<file path="config.mk">
export PLATFORM = asap7
export DESIGN_NAME = lsunit
export DESIGN_NICKNAME = d
export VERILOG_FILES = /design/src/rtl/lsunit.sv
export SDC_FILE = /design/constraint.sdc
export NUM_CORES = 1
export LEC_CHECK = 0
export BUFFER_PORTS_ARGS = -buffer_cell BUFx2_ASAP7_75t_R
export CAP_MARGIN = 20
export CORE_ASPECT_RATIO = 2
export CORE_MARGIN = 1
export CORE_UTILIZATION = 55
export CORNER = TC
export DETAILED_ROUTE_END_ITERATION = 12
export PLACE_DENSITY = 0.88
export SLEW_MARGIN = 0
export SYNTH_ARGS = -nofsm -noshare
export SYNTH_HDL_FRONTEND = slang
export SYNTH_SLANG_ARGS = --single-unit
</file>
<file path="constraint.sdc">
# times in ps, capacitances in fF
create_clock -name clk -period 349 [get_ports clk]
set_input_delay 52.35 -clock clk [delete_from_list [all_inputs] [get_ports clk]]
set_output_delay 52.35 -clock clk [all_outputs]
set_load 10 [all_outputs]
</file>
<file path="src/rtl/lsunit.sv">
// rtl/lsunit.sv - load/store execution unit: issue accept, data-memory access, CDB publish.
// Optional misaligned-access detection is enabled by defining LSUNIT_ALIGN_CHECK_EN.
`ifndef ISSUELS_FUNC_SW
`define ISSUELS_FUNC_SW 1'b1
`endif

module lsunit (
  input  logic        clk,
  input  logic        reset,
  input  logic        issuels_opcode,
  input  logic [5:0]  issuels_rttag,
  input  logic [31:0] issuels_addr,
  input  logic [31:0] issuels_data,
  input  logic        issuels_ready,
  output logic        issuels_done,
  output logic        dmem_req,
  output logic        dmem_we,
  output logic [31:0] dmem_addr,
  output logic [31:0] dmem_wdata,
  input  logic        dmem_ack,
  input  logic [31:0] dmem_rdata,
  output logic        lsu_cdb_req,
  output logic [5:0]  lsu_cdb_tag,
  output logic [31:0] lsu_cdb_data,
  input  logic        lsu_cdb_grant,
  output logic        lsu_exc
);

  typedef enum logic [1:0] {S_IDLE, S_MEM, S_CDB} state_t;

  state_t      state_q, state_d;
  logic        we_q, we_d;
  logic [5:0]  tag_q, tag_d;
  logic [31:0] addr_q, addr_d;
  logic [31:0] wdata_q, wdata_d;
  logic [31:0] rdata_q, rdata_d;
  logic        is_store;

  assign is_store = (issuels_opcode == `ISSUELS_FUNC_SW);

`ifdef LSUNIT_ALIGN_CHECK_EN
  logic exc_q, exc_d;
  logic misaligned;
  assign misaligned = (issuels_addr[1:0] != 2'b00);
  assign lsu_exc    = exc_q;
`else
  assign lsu_exc    = 1'b0;
`endif

  always_comb begin
    state_d      = state_q;
    we_d         = we_q;
    tag_d        = tag_q;
    addr_d       = addr_q;
    wdata_d      = wdata_q;
    rdata_d      = rdata_q;
    issuels_done = 1'b0;
`ifdef LSUNIT_ALIGN_CHECK_EN
    exc_d        = 1'b0;
`endif
    case (state_q)
      S_IDLE: begin
        issuels_done = issuels_ready & ~reset;
        if (issuels_done) begin
          // Only the operand relevant to the opcode is captured, so the unused one cannot leak out.
          we_d    = is_store;
          addr_d  = issuels_addr;
          state_d = S_MEM;
          if (is_store) wdata_d = issuels_data;
          else          tag_d   = issuels_rttag;
`ifdef LSUNIT_ALIGN_CHECK_EN
          if (misaligned) begin
            exc_d   = 1'b1;
            state_d = is_store ? S_IDLE : S_CDB;
            if (!is_store) rdata_d = 32'h0;
          end
`endif
        end
      end
      S_MEM: begin
        if (dmem_ack) begin
          if (we_q) begin
            state_d = S_IDLE;
          end else begin
            rdata_d = dmem_rdata;
            state_d = S_CDB;
          end
        end
      end
      S_CDB: begin
`ifdef LSUNIT_ALIGN_CHECK_EN
        exc_d = exc_q & ~lsu_cdb_grant;
`endif
        if (lsu_cdb_grant) state_d = S_IDLE;
      end
      default: state_d = S_IDLE;
    endcase
  end

  always_ff @(posedge clk) begin
    if (reset) begin
      state_q <= S_IDLE;
      we_q    <= 1'b0;
      tag_q   <= 6'h0;
      addr_q  <= 32'h0;
      wdata_q <= 32'h0;
      rdata_q <= 32'h0;
`ifdef LSUNIT_ALIGN_CHECK_EN
      exc_q   <= 1'b0;
`endif
    end else begin
      state_q <= state_d;
      we_q    <= we_d;
      tag_q   <= tag_d;
      addr_q  <= addr_d;
      wdata_q <= wdata_d;
      rdata_q <= rdata_d;
`ifdef LSUNIT_ALIGN_CHECK_EN
      exc_q   <= exc_d;
`endif
    end
  end

  // Write strobe and data are qualified by MEM so they read 0 whenever no store is in flight.
  assign dmem_req     = (state_q == S_MEM);
  assign dmem_we      = dmem_req & we_q;
  assign dmem_addr    = addr_q;
  assign dmem_wdata   = dmem_we ? wdata_q : 32'h0;
  assign lsu_cdb_req  = (state_q == S_CDB);
  assign lsu_cdb_tag  = tag_q;
  assign lsu_cdb_data = rdata_q;

endmodule

</file>
; Word-level counts from Yosys, hierarchy flattened
; Cells that the tools add are included.
[totals]
register_bits = 105
inputBits = 108
wordCells = 29
[op_classes]
mux = 7
bitwise_logic = 5
reduce_logical = 6
n_eq_ne = 5
[op_table]
columns = cell, n
row1 = $mux W32, 1
row2 = $reduce_and A3 Y1, 4
row3 = $mux W2, 4
row4 = $pmux W2 S3, 1
row5 = $ne A2 B1 Y1 const B, 2
row6 = $not A1 Y1, 3
row7 = $and A1 B1 Y1, 2
row8 = $eq A2 B1 Y1 const B, 1
row9 = $eq A2 B2 Y1 const B, 1
row10 = $logic_not A2 Y1, 1
row11 = $ne A2 B2 Y1 const B, 1
row12 = $reduce_and A2 Y1, 1
row13 = $mux W1, 1

; Longest topological paths before layout
; Gate-level depths: netlist (run 1).
[depth]
ltp_word = 4
depth_mapped = 6
depth_no_buf = 3

; Worst setup path before layout (run 1)
; Ideal clock, no wire load.
[synth_path]
path_kind = flip-flop to output port
from = register state_q[1]
to = output port dmem_wdata[22]
stages_incl_launch_ff = 7
t_arrival_ps = 235.1
slack_ps = 61.5
cell_sequence = DFFHQNx1 INVx2 BUFx6f OR3x1 BUFx3 BUFx4f NOR2x1
[synth_between]
elab_chain_cells = 3
[synth_lines]
columns = element, line_no
row1 = "start, declared", 31  ; state_t state_q, state_d;
row2 = "start signal, assigned", 112  ; state_q <= state_d;
row3 = $eq A2 B1 Y1, 125  ; assign dmem_req = (state_q == S_MEM);
row4 = $and A1 B1 Y1, 126  ; assign dmem_we = dmem_req & we_q;
row5 = $mux W32, 128  ; assign dmem_wdata = dmem_we ? wdata_q : 32'h0;
row6 = "end, declared", 19  ; output logic [31:0] dmem_wdata,
; No other way between the ends.

; Final worst setup path (run 1)
[layout_path]
from = register state_q[1]
to = output port dmem_wdata[23]
; The elaborated chain is that of the path after synthesis.

==> metrics.txt, run 1 <==
outcome complete, no violations; max-cap viol count 0; die area 185 sq um; final net count 873; drt first pass iters 4; Die X slightly above 10 microns; die height around 18 microns; area leader, netlist DFFHQNx1; Slew Viols, Final 0; Yosys warnings 1; pre-CTS WS a little over 50 ps; fin area 92.7 sq um; fraction of layout cells with a size suffix above 1 about 45%; Worst Max-Slew Pin Slew 223 ps; final hold viol count 0; crit path capture type output pin; Synth Instances roughly 560; # port buffers 213; Avg Inst Size Synth around 0.13 sq um; syn_nets roughly 670; M3 usage roughly 25%; Synth area leaders DFFHQNx1, AND5x1, NOR2x1; register area between 30 and 40 sq um; antenna-violating nets left 0; worst clock skew about 3.9 ps; final cell count without fillers about 890; routed vias/inst between 6 and 7; simple-gate portion of the synthesized area between 20% and 30%; Detailed Route WL around 1800 microns; Compound-Gate Fraction of Synth Area between 20% and 30%; main combinational cell family by area after synthesis compound AO/OA/AOI/OAI gates; Worst VDD drop 3.19 mV; Clock Pin Slew Worst Setup and Hold Paths 33 ps; xor and xnor area share after synthesis 0%; num ports roughly 220; total power 0.000826 W; Post-Syn Area ~73 sq um; commonest cells after routing, fill and taps aside BUFx2, INVx1, DFFHQNx1; Final setup viols 0; clk sink count 105; H-tree depth 3; crit path DAT around 300 ps; CP Class flop to output pin; initial core utilization a little under three fifths; adder and majority gate portion of the synthesized area 0%; Hold Crit Class input pin to flop; Seq cells post-synth 105; CP Max Fanout 33; 1st-iter DRT viols 89; Pwr Density 8900 mW/mm^2; DR DRC count 0; WL/cell 2.03 microns; core area between 100 and 150 sq um; GRT overflow 0; Slew headroom 30.5%; HPWL Detailed ~1300 microns; area grow syn2layout 27.8%; Setup crit start kind flop; filler instances approximately 650; CTS tree built; grt M4 use under 10%; register area share after synthesis 42.2%; area share of the largest cell type after synthesis 42.2%; overall routing resource usage about an eighth; Top Usage Layer GRT M3; number of global-route vias before repair about 5,800; Max Buffers Root-to-Sink 2; placed cells 842; CTS root buffer BUFx4; clock latency on the worst-skew pair roughly 66 ps; Netlist cell types 22; first-pass GRT wire length about 2800 microns; setup ws final between 0.6 and 0.7 ps; vias just under 6,000; area of placed instances 87.6 sq um; WP data required 297 ps; LEAKAGE 83.2 nW; RePlAce Congestion between 0.5 and 0.6; GR Util M2 between 20% and 30%; diode count 0; area of the multi-input gates 32.0 sq um; largest net degree at the start of global routing 70; fin crit period between 300 and 400 ps; Rows 59; most common cell after layout, fill and taps aside BUFx2; Fmax approximately 2.9 GHz; CTS Buf Count 9; Tcrit/Tclk final 99.8%; RSZ-0062 raised after global routing true
[kinds of logic after synthesis]
| group | count (synthesis) |
|---|---|
| AND/OR/NAND/NOR | 146 |
| AO/OA/AOI/OAI | 138 |
| other | 1 |
| flip-flops | 105 |
| buffers and inverters | 171 |
[repair_timing]
action	4_1_cts	5_1_grt
resized for setup	15	22
setup endpoints to repair	31	35
hold buffers	14	14
setup buffers	2	0
pin swaps	0	0
hold endpoints to repair	14	14
[metal layers]
layer / part of all wire (%) / routed length, microns / vias up
M1: - / - / 2341
M4: 9.8 / 177 / 136
M6: 0 / 0 / 0
M5: 8.0 / 145 / 0
M2: 29 / 530 / 2980
M7: 0 / 0 / -
M3: 53 / 950 / 445
[cells in the mapped netlist, drive strengths merged]
cell type	instances
AOI221	6
NOR2	71
INV	109
AO21	64
OA211	35
NAND2	1
AND2	3
OR4	3
AND5	64
BUF	62
AOI211	33
OR3	3
TIELO	1
AND3	1
DFFHQN	105
[registers in the layout, indices dropped and copies added (netlist names)]
name	count
lsu_cdb_data	32
wdata_q	32
dmem_addr	32
lsu_cdb_tag	6
state_q	2
we_q	1
[per-stage QoR]
stage                     setup TNS, ps  hold slack (ps)  util (%)
after detailed placement              0             58.3      68.3
after floorplan                       0             56.7         -
after global routing              -66.3            0.340      72.4
final                                 0             2.98      72.4
after global placement                0             58.4      68.3
after CTS                             0           0.0416      71.3
[worst max-delay path, stage by stage (launching register included)]
cell and delay (ps):
DFFHQNx2 66, INVx3 19, OR3x1 35, BUFx6f 30
NOR2x1 22, BUFx3 34
[path summary, 6_finish.rpt]
kind / startpoint / slack (ps) / cells after the start / endpoint
worst max-delay path: state_q[1] / 0.7 / 5 / dmem_wdata[23]
worst min-delay path: issuels_addr[3] / 3 / 2 / dmem_addr[3]
worst max register to register: state_q[1] / 66 / 4 / we_q
worst min register to register: lsu_cdb_data[14] / 58 / 1 / lsu_cdb_data[14]
[final cells by class]
type / instances / area share (%)
inverters: 109 / 5.19
clock inverters: 4 / 0.739
repair buffers: 255 / 21.0
flip-flops and latches: 105 / 33.0
clock buffers: 12 / 1.81
tie cells: 1 / 0.0472
well taps: 118 / 3.71
multi-input cells: 284 / 34.5
[power breakdown]
part	switching, W	internal, W	leakage, nW
Combinational	0.000129	0.0000675	56.8
Sequential	0.0000135	0.000386	23.5
Clock	0.000128	0.000101	2.85
Note: power is estimated with default switching activity, not from simulation.
==> inputs of run 2 (changes only) <==
--- a/config.mk
+++ b/config.mk
@@ -9,10 +9,10 @@
 export CAP_MARGIN = 20
 export CORE_ASPECT_RATIO = 2
 export CORE_MARGIN = 1
-export CORE_UTILIZATION = 55
+export CORE_UTILIZATION = 51
 export CORNER = TC
 export DETAILED_ROUTE_END_ITERATION = 12
-export PLACE_DENSITY = 0.88
+export PLACE_DENSITY = 0.82
 export SLEW_MARGIN = 0
 export SYNTH_ARGS = -nofsm -noshare
 export SYNTH_HDL_FRONTEND = slang
==> constraint.sdc (replaced) <==
# times in ps, capacitances in fF
create_clock -name clk -period 340 [get_ports clk]
set_input_delay 51 -clock clk [delete_from_list [all_inputs] [get_ports clk]]
set_output_delay 51 -clock clk [all_outputs]
set_load 10 [all_outputs]
==> run 2 against run 1 <==
Compared with the run above: clock skew increased by 0.072 ps; via count increased by 0.46%; sequential power increased by 3%; flip-flop and latch count unchanged; clock power decreased by 3%; hold slack improved by 1.3 ps; critical endpoint is now dmem_wdata[15]; die area increased by 6.6%; sequential share of layout area increased by 0.078 points; register-to-register slack got worse by 2 ps; combinational power increased by 3%; non-clock buffer count increased by 3; critical path type unchanged.
==> metrics.txt, run 2 (synthesis results as in run 1) <==
Pwr Density 9030 mW/mm^2 (+1.5%); routed vias/inst 6.61 (-0.55%); Hold Slack 4.31 ps (+1.33 ps); Sw Pwr 0.000266 W (-2.0%); CP Max Fanout 19 (-42%); Final setup viols 0 (unchanged); Slew Viols, Final 0 (unchanged); Setup crit start kind flop; largest net degree at the start of global routing 70 (unchanged); Die X 10.4 microns (+3.1%); Max Buffers Root-to-Sink 2 (unchanged); fraction of layout cells with a size suffix above 1 45.0% (+0.084 points); WL/cell 1.92 microns (-5.6%); switching fraction of total power 31.9% (-1.0 points); DR DRC count 0 (unchanged); CTS Buf Count 9 (unchanged); die height 18.9 microns (+3.4%); Worst Max-Slew Pin Slew 209 ps (-13.8 ps); Logic pwr share 24.1% (+0.3 points); crit path DAT 278 ps (-18 ps); num ports 215 (unchanged); Slew headroom 34.8% (+4.3 points); commonest cells after routing, fill and taps aside BUFx2, INVx1, DFFHQNx1; first-pass GRT wire length 2700 microns (-3.6%); Rows 62 (+5.1%); fin area 92.5 sq um (-0.28%); worst clock skew 3.94 ps (+0.0721 ps); Worst VDD drop 2.95 mV (-7.7%); vias 5,929 (+0.46%); final hold viol count 0 (unchanged); placed cells 851 (+1.1%); drt first pass iters 4 (unchanged); CTS tree built; die area 197 sq um (+6.6%); CP Cell Sequence INVx2 -> OR3x2 -> BUFx6f -> NOR2x1 -> BUFx2; final core utilization 66.0% (-6.4 points); clk sink count 105 (unchanged); crit path capture type output pin; HPWL Detailed 1170 microns (-12%); Detailed Route WL 1720 microns (-4.7%); fin crit period 329 ps; Clock Pin Slew Worst Setup and Hold Paths 30 ps (-3 ps); area of placed instances 88.0 sq um (+0.50%); CTS root buffer BUFx4; overall routing resource usage 10.3% (-1.4 points); most common cell after layout, fill and taps aside BUFx2; CP Class flop to output pin; area grow syn2layout 27.5%; Clk pwr share 26.9% (-0.9 points); Tcrit/Tclk final just under 100%; CP max stage cell DFFHQNx2; LEAKAGE 82.1 nW (-1.3%); total power 0.000835 W (+1.2%); 1st-iter DRT viols 172 (+93%); WP data required 289 ps (-8 ps); Seq pwr share 49.0% (+0.7 points); post-CTS setup buffer count 0 (-2); outcome complete, no violations; Hold Crit Class input pin to flop; diode count 0 (unchanged); initial core utilization 51.8% (-4.8 points); RePlAce Congestion 0.548 (-5.4%); core area 140 sq um (+9.3%); antenna-violating nets left 0 (unchanged); H-tree depth 3 (unchanged); final net count 876 (+0.34%); max-cap viol count 0 (unchanged); # port buffers 213 (unchanged); Int Pwr 0.000569 W (+2.7%); final cell count without fillers 897 (+1.0%); RSZ-0062 raised after global routing false; Fmax 3.04 GHz; number of global-route vias before repair 5,628 (-3.8%); clock latency on the worst-skew pair 64 ps (-2 ps); GRT overflow 0 (unchanged); CP peak stage delay 63 ps (-3 ps)
run 2: changes by cell type in the layout (fill, tap and decap cells not counted), sizes merged:
cell	change
BUF	+5
CKINVDC	-1
INV	-1
run 2: critical path: cells and delay by family, from the launching register on:
family	cells	cell delay, ps
buffers and inverters	3	81
DFF	1	63
and+or+nand+nor	2	61
run 2: final timing paths:
path              startpoint         endpoint  slack [ps]  depth (start not counted)
min reg2reg  lsu_cdb_data[7]  lsu_cdb_data[7]          58                          1
min          issuels_addr[8]     dmem_addr[8]           4                          2
max               state_q[1]   dmem_wdata[15]          11                          5
max reg2reg       state_q[1]      wdata_q[23]          64                          4
run 2: layout make-up:
cell class                 instances  area, sq um
fill                             742         47.6
tie                                1       0.0437
clock inverter                     2        0.190
multi-input combinational        284         31.9
inverter                         109         4.80
sequential                       105         30.6
tap                              124         3.62
clock buffer                      14         1.82
timing repair buffer             258         19.4
run 2: per-layer routing:
layer | up-vias | wire [microns] | GRT usage, %
M2 | 2973 | 624 | 24.0
M7 | - | 0 | 0
M6 | 0 | 0 | 0
M1 | 2347 | - | -
M5 | 0 | 87 | 4.01
M4 | 92 | 258 | 5.04
M3 | 517 | 749 | 17.9
run 2: timing repair:
item                       CTS  global route
gates resized for setup      1            19
setup endpoints to repair    9            31
hold endpoints to repair     8            22
gates cloned                 0             0
hold buffers                 8            22
run 2: power groups by stage:
stage	registers, W	clock network [W]	logic [W]
floorplan	0.000424	0	0.000151
global placement	0.000425	0	0.000194
detailed placement	0.000425	0	0.000195
CTS	0.000409	0.000227	0.000197
global route	0.000410	0.000235	0.000209
finish	0.000409	0.000224	0.000202
run 2: per-stage QoR:
step / setup TNS [ps] / worst slack [ps]
finish: 0 / 10.8
global route: 0 / 0.368
CTS: -2.36 / -1.25
detailed placement: 0 / 37.4
global placement: 0 / 40.7
floorplan: 0 / 53.9
==> inputs of run 3 (changes only) <==
==> config.mk (replaced) <==
export PLATFORM = asap7
export DESIGN_NAME = lsunit
export DESIGN_NICKNAME = d
export VERILOG_FILES = /design/src/rtl/lsunit.sv
export SDC_FILE = /design/constraint.sdc
export NUM_CORES = 1
export LEC_CHECK = 0
export CAP_MARGIN = 20
export CORE_ASPECT_RATIO = 2
export CORE_MARGIN = 1
export CORE_UTILIZATION = 55
export CORNER = TC
export DETAILED_ROUTE_END_ITERATION = 12
export DONT_BUFFER_PORTS = 1
export PLACE_DENSITY = 0.73
export SLEW_MARGIN = 0
export SYNTH_ARGS = -nofsm -noshare
export SYNTH_HDL_FRONTEND = slang
export SYNTH_SLANG_ARGS = --single-unit
==> run 3 against run 2 <==
Compared with the run above: largest cell class unchanged; cell area shrank 7.0%; sequential share of layout area up 2.5 points; non-clock buffer count fell by 120; critical endpoint is now dmem_wdata[21]; register-to-register slack worse by 4 ps.
==> metrics.txt, run 3 (synthesis results as in run 1) <==
first-pass GRT wire length 2640 microns (-2.0%); core area 128 sq um (-8.5%); overall routing resource usage 11.0% (+0.75 points); CP Class flop to output pin; CTS tree built; final net count 756 (-14%); die area 185 sq um (-6.2%); clock latency on the worst-skew pair 66 ps (+2 ps); Setup crit start kind flop; Detailed Route WL 1720 microns (-0.12%); Tcrit/Tclk final 96.6% (-0.26 points); Pwr Density 9520 mW/mm^2 (+5.4%); initial core utilization 56.6% (+4.8 points); outcome complete, no violations; die height 18.2 microns (-3.3%); buffer and inverter count on the worst path 3 (unchanged); Die X 10.1 microns (-3.0%); setup_tns 0 ps (unchanged); final hold viol count 0 (unchanged); WL/cell 2.23 microns (+16%); H-tree depth 3 (unchanged); clk sink count 105 (unchanged); most common cell after layout, fill and taps aside INVx1; WP data required 289 ps (about the same); CP max stage cell DFFHQNx2; HPWL Detailed 1140 microns (-2.6%); GRT overflow 0 (unchanged); Worst Max-Slew Pin Slew 165 ps (-43.6 ps); DR DRC count 0 (unchanged); Hold Crit Class input pin to flop; filler instances 639 (-14%); crit path DAT 277 ps (about the same); max-cap viol count 0 (unchanged); Final setup viols 0 (unchanged); Fmax 3.05 GHz (+0.27%); most used cell, CP BUFx6f; M2 WL 509 microns (-18%); crit path capture type output pin; LEAKAGE 79.7 nW (-2.9%); diode count 0 (unchanged); CTS root buffer BUFx4; # port buffers 0 (-100%); pre-CTS WS 58.6 ps (+21.2 ps); num ports 215 (unchanged); commonest cells after routing, fill and taps aside INVx1, DFFHQNx1, BUFx2; CTS Buf Count 9 (unchanged); M3 wire len 868 microns (+16%); RSZ-0062 raised after global routing false; Clock Pin Slew Worst Setup and Hold Paths 31 ps (+2 ps); routed vias/inst 7.27 (+10%); fraction of layout cells with a size suffix above 1 34.8% (-10 points); drt first pass iters 4 (unchanged); CP Cell Sequence INVx2 -> OR3x1 -> BUFx6f -> NOR2x1 -> BUFx6f; vias 5,608 (-5.4%); CP Max Fanout 33 (+14); antenna-violating nets left 0 (unchanged); 1st-iter DRT viols 174 (+1.2%); largest net degree at the start of global routing 69 (-1.4%); Slew Viols, Final 0 (unchanged); M4 routed WL 194 microns (-25%); Max Buffers Root-to-Sink 2 (unchanged); number of global-route vias before repair 5,336 (-5.2%); RePlAce Congestion 0.562 (+2.6%); Worst VDD drop 3.13 mV (+6.2%); setup ws final 11.7 ps (+0.879 ps); Rows 59 (-4.8%); area grow syn2layout 18.6%; cell family with most CP delay buffers and inverters; fin crit period 328 ps (-0.879 ps); worst clock skew 4.80 ps (+0.854 ps); Slew headroom 48.4% (+14 points); CP peak stage delay 67 ps (+3 ps)
-- run 3: repair_timing --
item / CTS / global route
setup buffers: 2 / 0
hold buffers: 73 / 20
endpoints found under the setup margin: 25 / 0
hold endpoints to repair: 91 / 20
-- run 3: worst reg2reg max path, delay by kind of cell, from the launching register on --
kind / cells / stage delay (ps)
AO/OA/AOI/OAI: 2 / 67
AND/OR/NAND/NOR: 1 / 17
flip-flops: 1 / 72
buffers and inverters: 4 / 114
-- run 3: area by class of cell --
cell class | count | area (sq um) | area share [%]
clock buffer | 12 | 1.68 | 1.95
clock inverter | 4 | 0.671 | 0.780
inverter | 109 | 4.78 | 5.56
multi-input combinational | 284 | 31.9 | 37.1
sequential | 105 | 30.6 | 35.6
tap | 118 | 3.44 | 4.00
tie | 1 | 0.0437 | 0.0508
timing repair buffer | 138 | 12.8 | 14.9
-- run 3: path summary, 6_finish.rpt --
check	from	endpoint	slack [ps]	cells after the start
max reg2reg	state_q[0]	dmem_addr[2]	60	7
min reg2reg	lsu_cdb_data[7]	lsu_cdb_data[7]	58	1
max	state_q[1]	dmem_wdata[21]	12	5
min	issuels_addr[8]	dmem_addr[8]	3	2
-- run 3: per-layer routing --
metal	GRT usage [%]	part of all wire, %	up-vias
M2	20.6	30	2857
M7	0	0	-
M1	-	-	2107
M6	0	0	0
M5	6.31	8.4	0
M3	22.7	51	486
M4	4.31	11	158
-- run 3: stage by stage --
stage                     cells  util [%]  cell area, sq um  total power, W  hold slack, ps
after CTS                   751      66.0              84.6        0.000817           0.464
after global routing        771      67.1              86.0        0.000835           0.846
after global placement      660      59.7              76.6        0.000569            52.5
final                       771      67.1              86.0        0.000819            3.47
after detailed placement    660      59.7              76.6        0.000570            50.0
after floorplan             561         -              72.6        0.000575            56.7
-- run 3: report_power, final --
group          switching, W  internal [W]
logic              0.000123     0.0000508
clock network      0.000132      0.000104
registers         0.0000139      0.000396
total              0.000269      0.000550
